File: src/rtl/imem_loader_pkg.sv
// Shared definitions for the instruction-memory loader: FSM encoding,
// error cause codes and the frame magic byte.
package imem_loader_pkg;

  // FSM state encoding, kept as plain constants for legacy compatibility
  localparam logic [2:0] ST_IDLE  = 3'd0;
  localparam logic [2:0] ST_MAGIC = 3'd1;
  localparam logic [2:0] ST_LEN   = 3'd2;
  localparam logic [2:0] ST_DATA  = 3'd3;
  localparam logic [2:0] ST_CSUM  = 3'd4;
  localparam logic [2:0] ST_ERROR = 3'd5;

  // Error cause reported on ERR_CODE while ERR is set
  localparam logic [1:0] ERR_TIMEOUT = 2'd0;
  localparam logic [1:0] ERR_MAGIC   = 2'd1;
  localparam logic [1:0] ERR_LEN     = 2'd2;
  localparam logic [1:0] ERR_CSUM    = 2'd3;

  // First byte of every load frame
  localparam logic [7:0] LOADER_MAGIC = 8'hA5;

  // States in which the loader consumes bytes from the host stream
  function automatic logic is_rx_state(input logic [2:0] s);
    return (s == ST_MAGIC) || (s == ST_LEN) || (s == ST_DATA) || (s == ST_CSUM);
  endfunction

endpackage

File: src/rtl/imem_word_packer.sv
// Little-endian byte-to-word assembler with running XOR checksum.
// word/word_valid present a completed word for one cycle after its 4th byte.
module imem_word_packer
  import imem_loader_pkg::*;
(
  input  logic        clk,
  input  logic        rst_n,
  input  logic        clear,
  input  logic        byte_en,
  input  logic [7:0]  byte_in,
  output logic        lane_last,
  output logic        word_valid,
  output logic [31:0] word,
  output logic [7:0]  csum
);

  logic [23:0] asm_q;
  logic [1:0]  byte_idx;

  // The next accepted byte completes the current word
  assign lane_last = (byte_idx == 2'd3);

  // Byte lane assembly, checksum accumulation and completed-word strobe
  always_ff @(posedge clk or negedge rst_n) begin
    if (!rst_n) begin
      asm_q      <= '0;
      byte_idx   <= '0;
      csum       <= '0;
      word       <= '0;
      word_valid <= 1'b0;
    end else begin
      word_valid <= 1'b0;
      if (clear) begin
        asm_q    <= '0;
        byte_idx <= '0;
        csum     <= '0;
      end else if (byte_en) begin
        csum <= csum ^ byte_in;
        case (byte_idx)
          2'd0: asm_q[7:0]   <= byte_in;
          2'd1: asm_q[15:8]  <= byte_in;
          2'd2: asm_q[23:16] <= byte_in;
          default: begin
            word       <= {byte_in, asm_q};
            word_valid <= 1'b1;
          end
        endcase
        byte_idx <= byte_idx + 2'd1;
      end
    end
  end

endmodule

File: src/rtl/imem_loader.sv
// Run-time instruction memory loader: parses a framed byte stream
// (magic, word count, little-endian words, XOR checksum), writes one
// instruction word per WE pulse and holds the core stalled while loading.
module imem_loader
  import imem_loader_pkg::*;
#(
  parameter int DEPTH       = 128,
  parameter int ADDR_W      = 7,
  parameter int TIMEOUT_CYC = 100000
) (
  input  logic              CLK,
  input  logic              RESET_N,
  input  logic              START,
  input  logic [7:0]        RX_DATA,
  input  logic              RX_VALID,
  output logic              RX_READY,
  output logic              WE,
  output logic [ADDR_W-1:0] WADDR,
  output logic [31:0]       WDATA,
  output logic              CPU_HOLD,
  output logic              BUSY,
  output logic              DONE,
  output logic              ERR,
  output logic [1:0]        ERR_CODE
);

  // Word index carries one extra bit so a count of DEPTH never wraps
  localparam int WI_W = ADDR_W + 1;
  localparam int TO_W = $clog2(TIMEOUT_CYC + 1);

  logic [2:0]        state;
  logic [2:0]        state_d;
  logic              rx_ready;
  logic              busy;
  logic              hold;
  logic              done;
  logic              err;
  logic [1:0]        err_code;
  logic [ADDR_W-1:0] waddr;
  logic [WI_W-1:0]   n_words;
  logic [WI_W-1:0]   word_idx;
  logic [TO_W-1:0]   idle_cnt;

  logic              accept;
  logic              len_ok;
  logic              timeout_hit;
  logic              start_ok;
  logic              fail;
  logic [1:0]        fail_code;
  logic              finish;
  logic              pk_clear;
  logic              pk_en;
  logic              word_done;

  logic              pk_lane_last;
  logic              pk_word_valid;
  logic [31:0]       pk_word;
  logic [7:0]        pk_csum;

  assign accept      = RX_VALID && rx_ready;
  assign len_ok      = (RX_DATA != 8'd0) && (int'(RX_DATA) <= DEPTH);
  assign timeout_hit = is_rx_state(state) && !accept
                       && (idle_cnt == TO_W'(TIMEOUT_CYC - 1));
  // busy is still high in the DONE cycle, so a START there is ignored too
  assign start_ok    = (state == ST_IDLE) && START && !busy;
  assign word_done   = (state == ST_DATA) && accept && pk_lane_last;

  imem_word_packer u_packer (
    .clk        (CLK),
    .rst_n      (RESET_N),
    .clear      (pk_clear),
    .byte_en    (pk_en),
    .byte_in    (RX_DATA),
    .lane_last  (pk_lane_last),
    .word_valid (pk_word_valid),
    .word       (pk_word),
    .csum       (pk_csum)
  );

  // Next-state and error-cause decode for the frame parser
  always_comb begin
    state_d   = state;
    fail      = 1'b0;
    fail_code = ERR_TIMEOUT;
    finish    = 1'b0;
    pk_clear  = 1'b0;
    pk_en     = 1'b0;
    case (state)
      ST_IDLE: begin
        if (start_ok) state_d = ST_MAGIC;
      end
      ST_MAGIC: begin
        if (accept) begin
          if (RX_DATA == LOADER_MAGIC) begin
            state_d = ST_LEN;
          end else begin
            fail      = 1'b1;
            fail_code = ERR_MAGIC;
          end
        end
      end
      ST_LEN: begin
        if (accept) begin
          if (len_ok) begin
            state_d  = ST_DATA;
            pk_clear = 1'b1;
          end else begin
            fail      = 1'b1;
            fail_code = ERR_LEN;
          end
        end
      end
      ST_DATA: begin
        if (accept) begin
          pk_en = 1'b1;
          if (pk_lane_last && (word_idx == n_words - WI_W'(1))) state_d = ST_CSUM;
        end
      end
      ST_CSUM: begin
        if (accept) begin
          if (RX_DATA == pk_csum) begin
            state_d = ST_IDLE;
            finish  = 1'b1;
          end else begin
            fail      = 1'b1;
            fail_code = ERR_CSUM;
          end
        end
      end
      ST_ERROR: state_d = ST_IDLE;
      default:  state_d = ST_IDLE;
    endcase
    if (timeout_hit) begin
      fail      = 1'b1;
      fail_code = ERR_TIMEOUT;
    end
    if (fail) state_d = ST_ERROR;
  end

  // State, handshake, status flags, word addressing and idle timer
  always_ff @(posedge CLK or negedge RESET_N) begin
    if (!RESET_N) begin
      state    <= ST_IDLE;
      rx_ready <= 1'b0;
      busy     <= 1'b0;
      hold     <= 1'b0;
      done     <= 1'b0;
      err      <= 1'b0;
      err_code <= '0;
      waddr    <= '0;
      n_words  <= '0;
      word_idx <= '0;
      idle_cnt <= '0;
    end else begin
      state    <= state_d;
      rx_ready <= is_rx_state(state_d);
      done     <= finish;

      // Success is released one edge after the DONE pulse, back in IDLE
      if ((state == ST_IDLE) && done) begin
        busy <= 1'b0;
        hold <= 1'b0;
      end
      if (start_ok) begin
        busy <= 1'b1;
        hold <= 1'b1;
        err  <= 1'b0;
      end
      // hold is deliberately left set: a failed load leaves a corrupt image
      if (fail) begin
        err      <= 1'b1;
        err_code <= fail_code;
        busy     <= 1'b0;
      end

      if ((state == ST_LEN) && accept && len_ok) begin
        n_words  <= WI_W'(RX_DATA);
        word_idx <= '0;
      end
      if (word_done) begin
        waddr    <= word_idx[ADDR_W-1:0];
        word_idx <= word_idx + WI_W'(1);
      end

      if (accept || !is_rx_state(state)) begin
        idle_cnt <= '0;
      end else begin
        idle_cnt <= idle_cnt + TO_W'(1);
      end
    end
  end

  assign RX_READY = rx_ready;
  assign WE       = pk_word_valid;
  assign WADDR    = waddr;
  assign WDATA    = pk_word;
  assign CPU_HOLD = hold;
  assign BUSY     = busy;
  assign DONE     = done;
  assign ERR      = err;
  assign ERR_CODE = err_code;

endmodule

File: config.mk
export PLATFORM = ihp-sg13g2
export DESIGN_NAME = imem_loader
export DESIGN_NICKNAME = d
export VERILOG_FILES = /design/src/rtl/imem_loader_pkg.sv /design/src/rtl/imem_word_packer.sv /design/src/rtl/imem_loader.sv
export SDC_FILE = /design/constraint.sdc
export NUM_CORES = 1
export LEC_CHECK = 0
export ABC_AREA = 1
export BUFFER_PORTS_ARGS = -buffer_cell sg13g2_buf_1
export CAP_MARGIN = 10
export CELL_PAD_IN_SITES_DETAIL_PLACEMENT = 1
export CELL_PAD_IN_SITES_GLOBAL_PLACEMENT = 1
export CORE_MARGIN = 18
export CORE_UTILIZATION = 47
export DETAILED_ROUTE_END_ITERATION = 8
export PLACE_DENSITY = 0.9
export SLEW_MARGIN = 20
export SYNTH_ARGS = -nofsm -noshare
export SYNTH_HDL_FRONTEND = slang
export SYNTH_SLANG_ARGS = --single-unit
File: constraint.sdc
create_clock -name CLK -period 2.3 [get_ports CLK]
set_clock_uncertainty 0.05 [all_clocks]
set_input_delay 0.69 -clock CLK [delete_from_list [all_inputs] [get_ports CLK]]
set_output_delay 0.69 -clock CLK [all_outputs]
set_load 0.05 [all_outputs]
==> Yosys cells after proc, flatten, opt, wreduce, memory -nomap -nowiden <==
Cells that the tools add are included.
{ "word_totals": {"register_bits": 117, "out_inout_bits": 47} }
{ "classes": {"bitwise": 3, "reduce_logical": 38, "muxes": 55, "n_addsub": 4, "n_lt_le_gt_ge": 1, "n_eq_ne": 15} }
{ "op_table": {"columns": ["operator", "n"], "rows": [
  ["$mux 8", 7],
  ["$mux 24", 2],
  ["$mux 3", 10],
  ["$mux 1", 25],
  ["$add 17x1->17 const B", 1],
  ["$eq 17x17->1 const B", 1],
  ["$mux 17", 1],
  ["$eq 8x8->1", 2],
  ["$pmux 3 s5", 1],
  ["$mux 2", 7],
  ["$reduce_bool 2->1", 7],
  ["$eq 3x2->1 const B", 4],
  ["$logic_and 1x1->1", 12],
  ["$add 8x1->8 const B", 1],
  ["$eq 8x8->1 const B", 1],
  ["$le 8x8->1 const B", 1],
  ["$reduce_bool 8->1", 1],
  ["$sub 8x1->8 const B", 1],
  ["$xor 8x8->8", 1],
  ["$logic_or 1x1->1", 7],
  ["$eq 3x1->1 const B", 2],
  ["$eq 3x3->1 const B", 2],
  ["$pmux 2 s3", 1],
  ["$reduce_and 2->1", 3],
  ["other kinds (11)", 15]
]} }

==> Depth between registers and ports, before layout <==
Gate-level depths: netlist of the first run.
{ "depth": {"ltp_word": 12, "mapped_depth": 13, "depth_no_buf": 13} }

==> Hierarchy <==
A second synthesis of the first run with hierarchy kept.
{ "hier_totals": {"hier_cells": 639, "hier_area_um2": 10020.9} }
{ "by_module_without_submodules": {"columns": ["module", "area_each_um2", "instances", "cells_each"], "rows": [
  ["imem_word_packer", 5270.8, 1, 306],
  ["imem_loader", 4750.1, 1, 333]
]} }

==> Worst setup path after synthesis of the first run <==
Ideal clock, no wire load.
{ "synth_path": {"path_kind": "in2reg", "from": "in RX_DATA[5]", "to": "reg u_packer.byte_idx[0]", "setup_slack_ns": 0.458, "path_buffers": 2, "required_time_ns": 2.116, "t_arrival_ns": 1.657, "path_stages": 10, "cell_sequence": "inv_1 -> nand4_1 -> nor2_1 -> xnor2_1 -> nor2b_1 -> buf_2 -> buf_2 -> inv_1 -> nand2_1 -> o21ai_1"} }
{ "synth_between": {"elab_chain_len": 6, "word_cells_on_any_way": 8} }
{ "synth_rtl": {"columns": ["item", "line_no", "text"], "rows": [
  ["from (decl)", "imem_loader.sv:14", "input logic [7:0] RX_DATA,"],
  ["$le 8x8->1 / $reduce_bool 8->1 (equally long branches)", "imem_loader.sv:61", "assign len_ok = (RX_DATA != 8'd0) && (int'(RX_DATA) <= DEPTH);"],
  ["$logic_and 1x1->1 *", "imem_loader.sv:61", null],
  ["$mux 1 *", "imem_loader.sv:104", "if (len_ok) begin"],
  ["$mux 1 *", "imem_loader.sv:103", "if (accept) begin"],
  ["$mux 1 *", "imem_loader.sv:88", "case (state)"],
  ["$mux 2 / $reduce_bool 2->1 (equally long branches)", null, null],
  ["to (signal assigned)", "imem_word_packer.sv:48", "byte_idx <= byte_idx + 2'd1;"],
  ["to (decl)", "imem_word_packer.sv:18", "logic [1:0] byte_idx;"]
]} }
Every way passes the cells marked *; elsewhere a longest branch is shown, timed or not.
A chain may end at the register's enable or synchronous reset.

==> Final worst setup path of the first run <==
{ "layout_path": {"from": "in RX_DATA[5]", "to": "reg u_packer.csum[3]"} }
{ "layout_between": {"elab_chain_len": 6, "word_cells_on_any_way": 8} }
{ "layout_rtl": {"columns": ["item", "line_no", "text"], "rows": [
  ["$le 8x8->1 / $reduce_bool 8->1 (equally long branches)", "imem_loader.sv:61", null],
  ["$logic_and 1x1->1 *", "imem_loader.sv:61", null],
  ["$mux 1 *", "imem_loader.sv:104", null],
  ["$mux 1 *", "imem_loader.sv:103", null],
  ["$mux 1 *", "imem_loader.sv:88", null],
  ["$mux 8 / $reduce_bool 2->1 (equally long branches)", null, null],
  ["to (signal assigned)", "imem_word_packer.sv:38", "csum <= csum ^ byte_in;"],
  ["to (decl)", "imem_word_packer.sv:14", "output logic [7:0] csum"]
]} }
Marks and branches as above.

==> results.yml, run 1 <==
outcome:
  outcome: "finished with violations"
  violations: "fanout limit"
place:
  gp_congestion: 0.5464
  io_buffers: 58
  dpl_cell_area_sq_um: 10060
  pre_cts_slack_ns: 0.09821
  dp_hpwl_um: 14200
floorplanning:
  core_sq_um: 19740
  die_width_um: 177.4
  row_count: 37
  nWellTaps: 0
  die_y_um: 177.4
  start_util_pct: 47.62
  die_area_sq_um: 31470
  boundaryPins: 59
detailed_routing:
  drc_errors: 0
  vias: 4216
  wl_per_cell_um: 28.63
  ant_nets: 0
  routed_via_density: 6.110
  routed_wl_um: 19760
  drtIter0Drc: 249
  drt_pass1_iterations: 4
clock_network:
  clk_pin_slew_worst_paths_ns: 0.02
  ctsHoldBuffers: 0
  numCtsBuffers: 49
  h-tree-depth: 5
  clockBufferDepth: 3
  cts_tree: "built"
  cts_root_buf: "buf_8"
  cts_sinks: 117
  cts_resized: 0
  clk_latency_ns: 0.37
  post-cts-setup-buffers: 0
timing:
  finalCritPeriodShare_pct: 83.40
  rsz0062_at_grt: "false"
  fin_hold_ws_ns: 0.2409
  worst_pin_slew_ns: 0.3072
  period_needed_ns: 1.918
  fmax_ghz: 0.5213
  finalSetupViolations: 0
  finalMaxSlewViolations: 0
  hold_viol_final: 0
  tns_ns: 0
  setup_slack_ns: 0.3819
  drv_fanout: 1
  slew_headroom_pct: 87.75
finish:
  fillCellCount: 1257
  nNetsFinal: 693
  design_area_sq_um: 11620
  drive_gt1_share_pct: 8.696
  antenna_cells: 0
  area_growth_pct: 23.63
synthesis:
  synthXorXnorAreaFrac_pct: 2.625
  syn_avg_cell_area_sq_um: 17.40
  synth_common_cells: "dfrbpq_1, nand2_1, inv_1, nor2_1, o21ai_1"
  synth-simple-area-share_pct: 18.47
  synthFlopType: "dfrbpq_1"
  yosysUniqueCellTypes: 26
  synthesis.nets: 552
  ys_seq_area_share_pct: 60.98
  synth_comb_area_leader: "simple AND/OR/NAND/NOR gates"
  syn_inst: 540
  synth_top_area_cell: "dfrbpq_1"
  ys_seq_elements: 117
  synth_compound_area_share_pct: 8.146
  synth_top_area_share_pct: 60.98
  yosysMostFrequentCell: "dfrbpq_1"
  yosysWarnings: 1
  synthTopCellsByArea: "dfrbpq_1, nand2_1, o21ai_1"
  syn_area_sq_um: 9399
  muxShareOfSynthArea_pct: 4.633
worst_setup_path:
  cp_max_fo: 8
  path_cells: "buf_1, inv_1, nand4_1, nor2_1, xnor2_1, nor2b_1, inv_1, nand2_1, buf_1, o21ai_1"
  cp-start-kind: "primary input"
  critPathKind: "primary input to flip-flop"
  path_depth: 10
  critPathBufInv: 4
  endpoint_kind: "flip-flop"
  worstPathArrival_ns: 2.11
  r2r_cells: 12
  path_delay_family: "simple AND/OR/NAND/NOR gates"
  cpPeakStageDelay_ns: 0.23
  slowest_stage: "nor2b_1"
  required_ns: 2.49
global_routing:
  grt_overflow: 0
  grt_pass1_wl_um: 31330
  grt_max_degree: 17
  grt_pass1_vias: 4415
  antenna_found_initial: 0
  grt_usage_pct: 8.821
hold_path:
  hp-class: "flip-flop to flip-flop"
  hold-path-cell-count: 2
pwr:
  power_density_nw_per_um2: 544.0
  vdd_ir_drop_max_mv: 7.957
  p_leak_nw: 511.4
  power_mw: 6.321
job:
  max-cap-violations: 0
## tightest hold or removal path: cells and delay by family, from the launching register on
kind | cells | cell delay [ns]
simple gates | 1 | 0.04
flops | 1 | 0.17
compound gates | 1 | 0.04
## where the power goes
group          switching (mW)  internal (mW)
Combinational           0.362          0.130
Sequential             0.0548           2.89
Clock                   0.816           2.07
## cell usage in the layout, fill, tap and decap left out, drive strengths merged, types with 9 or more instances in the layout
master,n
nand3,17
inv,79
buf,154
dfrbpq,117
a21oi,27
nand2,97
nor2,59
xnor2,9
mux2,24
o21ai,52
nor3,21
## kinds of logic after synthesis
kind of cell	after synthesis
DFF	117
xor gates and xnor gates	17
muxes	24
AOI/OAI and AO/OA	83
buffers and inverters	83
and+or+nand+nor	216
## flip-flops by register name, summed over array words and instances, names as in the netlist
name	cells
DONE	1
u_packer.csum	8
word_idx	8
n_words	8
ERR_CODE	2
CPU_HOLD	1
idle_cnt	17
u_packer.word_valid	1
WADDR	7
RX_READY	1
state	3
BUSY	1
ERR	1
u_packer.byte_idx	2
u_packer.asm_q	24
u_packer.word	32
## layout make-up
cell class              instances  area, sq um  share of cell area (%)
flip-flops and latches        117         5732                   49.33
inverters                      68        370.1                   3.186
repair buffers                105        769.3                   6.621
clock buffers                  49         1504                   12.95
multi-input cells             340         3184                   27.40
clock inverters                11        59.88                  0.5153
## per-layer routing
| metal | global-route usage [%] | up-vias | routed length (um) |
|---|---|---|---|
| Metal4 | 0.7201 | 0 | 901 |
| Metal3 | 12.10 | 119 | 7627 |
| Metal1 | - | 2141 | - |
| Metal2 | 23.94 | 1956 | 11230 |
| Metal5 | 0 | - | 0 |
## worst paths after layout
path                                          startpoint                            end  slack, ns
setup reg to reg                  n_words[1]$_DFFE_PN0P_             RX_READY$_DFF_PN0_       0.60
min in group asynchronous                        RESET_N         idle_cnt[14]$_DFF_PN0_       0.65
setup / recovery                              RX_DATA[5]   u_packer.csum[3]$_DFFE_PN0P_       0.38
hold / removal             u_packer.asm_q[3]$_DFFE_PN0P_  u_packer.asm_q[3]$_DFFE_PN0P_       0.24
hold reg to reg            u_packer.asm_q[3]$_DFFE_PN0P_  u_packer.asm_q[3]$_DFFE_PN0P_       0.24
max in group asynchronous                        RESET_N   u_packer.csum[3]$_DFFE_PN0P_       1.01
## through the flow
stage	util, %	instances
after floorplan	-	540
after global placement	50.95	630
after detailed placement	50.95	630
after CTS	58.87	690
after global routing	58.87	690
final	58.87	690
Power figures use the tool's default switching activity.
==> inputs of run 2 (changes only) <==
clock period = 1.9 ns   (was 2.3 ns; I/O delays follow)
==> results.yml, run 2 (synthesis gave the netlist of run 1 again) <==
detailed_routing:
  routed-wl-metal3_um: 8934
  wl_per_cell_um: 31.38
  drtIter0Drc: 204
  drc_errors: 0
  drt_pass1_iterations: 4
  metal4_length_um: 1048
  vias: 4534
  routed_via_density: 6.315
  routed_wl_um: 22530
  wl_metal2_um: 12550
  ant_nets: 0
pwr:
  power_density_nw_per_um2: 649.5
  power_mw: 7.746
  p_leak_nw: 489.5
  vdd_ir_drop_max_mv: 14.25
clock_network:
  clk_pin_slew_worst_paths_ns: 0.02
  h-tree-depth: 5
  cts_root_buf: "buf_8"
  clk_latency_ns: 0.37
  numCtsBuffers: 49
  cts_tree: "built"
  clockBufferDepth: 3
  cts_sinks: 117
finish:
  design_area_sq_um: 11930
  largest_reg_flops: 32
  final_common_cell: "dfrbpq_1"
  final_util_pct: 60.42
  area_growth_pct: 26.89
  drive_gt1_share_pct: 11.00
  reg_top3: "u_packer.word: 32 flops, u_packer.asm_q: 24 flops, idle_cnt: 17 flops"
  finalNonFillerCells: 718
  antenna_cells: 0
  nNetsFinal: 721
  top_register: "u_packer.word"
  final_cell_mix: "dfrbpq_1, buf_1, nand2_1"
job:
  max-cap-violations: 0
timing:
  setup_slack_ns: 0.1404
  fin_hold_ws_ns: 0.2418
  period_needed_ns: 1.760
  finalCritPeriodShare_pct: 92.61
  drv_fanout: 1
  slew_headroom_pct: 86.27
  finalMaxSlewViolations: 0
  worst_pin_slew_ns: 0.3442
  finalSetupViolations: 0
  tns_ns: 0
  rsz0062_at_grt: "false"
  hold_viol_final: 0
  fmax_ghz: 0.5683
global_routing:
  grt_overflow: 0
  grt_usage_pct: 9.917
  grt_pass1_vias: 4746
  grt_pass1_wl_um: 34910
  antenna_found_initial: 0
  grt_max_degree: 17
worst_setup_path:
  worstPathArrival_ns: 1.95
  required_ns: 2.09
  cp_max_fo: 4
  cpPeakStageDelay_ns: 0.31
  worst_path_most_repeated_cell: "nand2_1"
  path_cells: "nor3_1, nand3_1, nand2_1, xnor2_1, nand2_1, nor2_1, nand3_1, nand2_1, nand2_1, nand2_1, nand2_1"
  critPathKind: "flip-flop to flip-flop"
  endpoint_kind: "flip-flop"
  slowest_stage: "nor3_1"
  cp-start-kind: "flip-flop"
outcome:
  outcome: "finished with violations"
  violations: "fanout limit"
floorplanning:
  die_width_um: 177.4
  die_y_um: 177.4
  boundaryPins: 59
  nWellTaps: 0
  core_sq_um: 19740
  start_util_pct: 47.62
  row_count: 37
  die_area_sq_um: 31470
place:
  io_buffers: 58
  pre_cts_slack_ns: -0.05663
  dpl_cell_area_sq_um: 10350
  gp_congestion: 0.4985
  dp.cells: 657
  dp_hpwl_um: 14370
hold_path:
  hp-class: "flip-flop to flip-flop"
==> run 2: final cells by class <==
cell class / instances / area, sq um
clock inverters: 11 / 59.88
clock buffers: 49 / 1504
flip-flops and latches: 117 / 5732
multi-input cells: 340 / 3184
fillers: 1262 / 7811
repair buffers: 133 / 1076
inverters: 68 / 370.1
==> run 2: worst paths after layout <==
path	start	to	slack, ns	cells past startpoint
setup reg to reg	n_words[1]$_DFFE_PN0P_	RX_READY$_DFF_PN0_	0.14	11
max in group asynchronous	RESET_N	u_packer.asm_q[7]$_DFFE_PN0P_	0.85	4
setup / recovery	n_words[1]$_DFFE_PN0P_	RX_READY$_DFF_PN0_	0.14	11
hold reg to reg	idle_cnt[0]$_DFF_PN0_	idle_cnt[0]$_DFF_PN0_	0.24	1
min in group asynchronous	RESET_N	CPU_HOLD$_DFFE_PN0P_	0.52	1
hold / removal	idle_cnt[0]$_DFF_PN0_	idle_cnt[0]$_DFF_PN0_	0.24	1
==> run 2: repair_timing <==
action	in CTS	in global routing
setup endpoints to repair	0	2
setup buffers	0	1
gates resized for setup	0	0
hold buffers	0	0
==> run 2: report_power, final <==
part           total (mW)  internal (mW)  switching (mW)
Combinational       0.652          0.179           0.473
Clock                3.53           2.51            1.02
Sequential           3.57           3.49          0.0730
Total                7.75           6.18            1.56
==> run 2: critical path, delay by kind of cell (launching register included) <==
family | cells | cell delay, ns
XOR/XNOR | 1 | 0.12
flip-flops | 1 | 0.21
AND/OR/NAND/NOR | 10 | 1.25
==> run 2: layer usage <==
metal	part of all wire [%]	GRT usage (%)	vias up
Metal2	56	26.89	2213
Metal3	40	13.59	127
Metal4	4.7	0.8498	2
Metal5	0.0044	0	-
Metal1	-	-	2192
==> inputs of run 3 (changes only) <==
--- a/config.mk
+++ b/config.mk
@@ -12,7 +12,7 @@
 export CELL_PAD_IN_SITES_GLOBAL_PLACEMENT = 1
 export CORE_MARGIN = 18
-export CORE_UTILIZATION = 47
+export CORE_UTILIZATION = 42
 export DETAILED_ROUTE_END_ITERATION = 8
-export PLACE_DENSITY = 0.9
+export PLACE_DENSITY = 0.85
 export SLEW_MARGIN = 20
 export SYNTH_ARGS = -nofsm -noshare
==> constraint.sdc (replaced) <==
create_clock -name CLK -period 1.6 [get_ports CLK]
set_clock_uncertainty 0.05 [all_clocks]
set_input_delay 0.48 -clock CLK [delete_from_list [all_inputs] [get_ports CLK]]
set_output_delay 0.48 -clock CLK [all_outputs]
set_load 0.005 [all_outputs]
==> results.yml, run 3 (synthesis gave the netlist of run 1 again) <==
pwr:
  pwr-share-clk_pct: 45.7
  netSwitchingPower_mw: 1.726
  pwr-share-comb_pct: 7.7
  p_sw_share_pct: 18.97
  p_int_mw: 7.374
  p_leak_nw: 596.6
  seqPwrFrac_pct: 46.6
  vdd_ir_drop_max_mv: 9.632
  power_mw: 9.101
  power_density_nw_per_um2: 728.0
detailed_routing:
  routed_via_density: 6.249
  wl_per_cell_um: 30.33
  routed_wl_um: 23230
  vias: 4787
  drt_pass1_iterations: 5
  ant_nets: 0
  drc_errors: 0
  drtIter0Drc: 268
worst_setup_path:
  slowest_stage: "dfrbpq_2"
  endpoint_kind: "flip-flop"
  worstReg2RegEnd: "RX_READY$_DFF_PN0_"
  required_ns: 1.80
  critPathBufInv: 3
  cp_max_fo: 4
  r2r_slack_ns: -0.09
  cp-start-kind: "flip-flop"
  worstPathArrival_ns: 1.88
  reg2reg_from: "n_words[0]$_DFFE_PN0P_"
  critPathKind: "flip-flop to flip-flop"
  cpPeakStageDelay_ns: 0.20
  path_delay_family: "simple AND/OR/NAND/NOR gates"
  path_cells: "nor3_2, buf_2, buf_1, xnor2_1, xnor2_1, nor2_1, nand2_2, nor2_2, buf_1, nand3_1, nand3_1, nand2_1, nand2_1"
  r2r_cells: 13
finish:
  antenna_cells: 0
  nNetsFinal: 769
  drive_gt1_share_pct: 14.23
  final_util_pct: 56.81
  final_cell_mix: "buf_1, dfrbpq_1, nand2_1"
  design_area_sq_um: 12500
  final_common_cell: "buf_1"
  top_register: "u_packer.word"
  reg_top3: "u_packer.word: 32 flops, u_packer.asm_q: 24 flops, idle_cnt: 17 flops"
  finalNonFillerCells: 766
  area_growth_pct: 33.01
  largest_reg_flops: 32
floorplanning:
  nWellTaps: 0
  start_util_pct: 42.71
  boundaryPins: 59
  die_width_um: 185.6
  die_y_um: 185.6
  row_count: 39
  core_sq_um: 22010
  die_area_sq_um: 34440
hold_path:
  hold-path-cell-count: 2
  min_from: "u_packer.asm_q[10]$_DFFE_PN0P_"
  holdPathEnd: "u_packer.asm_q[10]$_DFFE_PN0P_"
  hp-class: "flip-flop to flip-flop"
place:
  io_buffers: 58
  dp.cells: 698
  pre_cts_slack_ns: -0.2165
  dp_hpwl_um: 15480
  gp_congestion: 0.4828
  dpl_cell_area_sq_um: 10800
timing:
  setup_slack_ns: -0.08547
  fin_hold_ws_ns: 0.2392
  finalSetupViolations: 2
  finalCritPeriodShare_pct: 105.3
  hold_viol_final: 0
  tns_ns: -0.1145
  fmax_ghz: 0.5933
  worst_pin_slew_ns: 0.2526
  drv_fanout: 1
  period_needed_ns: 1.685
  finalMaxSlewViolations: 0
  slew_headroom_pct: 89.93
clock_network:
  numCtsBuffers: 49
  cts_sinks: 117
  cts_tree: "built"
  h-tree-depth: 5
  clk_pin_slew_worst_paths_ns: 0.02
  clk_latency_ns: 0.36
  clockBufferDepth: 3
  ctsHoldBuffers: 0
  cts_root_buf: "buf_8"
job:
  max-cap-violations: 0
global_routing:
  grt_overflow: 0
  grt_max_degree: 17
  grt_usage_pct: 9.060
  grt_pass1_vias: 4917
  grt_pass1_wl_um: 35090
  antenna_found_initial: 0
outcome:
  violations: "fanout limit, setup timing"
  outcome: "finished with violations"
[run 3: how the worst max path moves through the flow]
| stage | start | endpoint | slack (ns) | depth (start not counted) |
|---|---|---|---|---|
| finish | n_words[0]$_DFFE_PN0P_ | RX_READY$_DFF_PN0_ | -0.09 | 13 |
| global route | n_words[0]$_DFFE_PN0P_ | RX_READY$_DFF_PN0_ | -0.13 | 13 |
| CTS | state[1]$_DFF_PN0_ | n_words[6]$_DFFE_PN0P_ | 0.03 | 8 |
| detailed placement | RX_DATA[4] | n_words[5]$_DFFE_PN0P_ | -0.22 | 10 |
| global placement | RX_DATA[2] | RX_READY$_DFF_PN0_ | -0.14 | 11 |
| floorplan | RX_VALID | u_packer.asm_q[10]$_DFFE_PN0P_ | 0.002 | 10 |
[run 3: power groups by stage]
stage          registers, mW  clock network, mW  logic [mW]
6_report                4.24               4.16       0.699
5_1_grt                 4.25               4.35       0.777
4_1_cts                 4.24               4.19       0.676
3_5_place_dp            4.26                  0       0.643
3_3_place_gp            4.25                  0       0.604
2_1_floorplan           4.24                  0       0.322
[run 3: cell type report]
class | count | area, sq um
Inverter | 68 | 372.0
Multi-Input combinational cell | 340 | 3242
Timing Repair Buffer | 181 | 1589
Sequential cell | 117 | 5734
Clock inverter | 11 | 59.88
Fill cell | 1442 | 9506
Clock buffer | 49 | 1504
[run 3: metal layers]
layer   share of wire (%)  global-route usage, %  wire length, um
Metal2                 57                  24.80            13210
Metal3                 38                  12.52             8796
Metal4                5.2                 0.3264             1197
Metal5               0.13                      0               31
[run 3: timing repair]
item	4_1_cts	5_1_grt
setup buffers	1	7
endpoints found under the setup margin	4	31
resized for setup	2	14
hold endpoints to repair	0	0
cloned	0	0
pin swaps	2	10
[run 3: worst register-to-register path: stages (launching register included)]
cell and delay, ns:
dfrbpq_2 0.20, nor3_2 0.14, buf_2 0.12, buf_1 0.10, xnor2_1 0.16, xnor2_1 0.10, nor2_1 0.10, nand2_2 0.07
nor2_2 0.09, buf_1 0.09, nand3_1 0.13, nand3_1 0.08, nand2_1 0.09, nand2_1 0.05
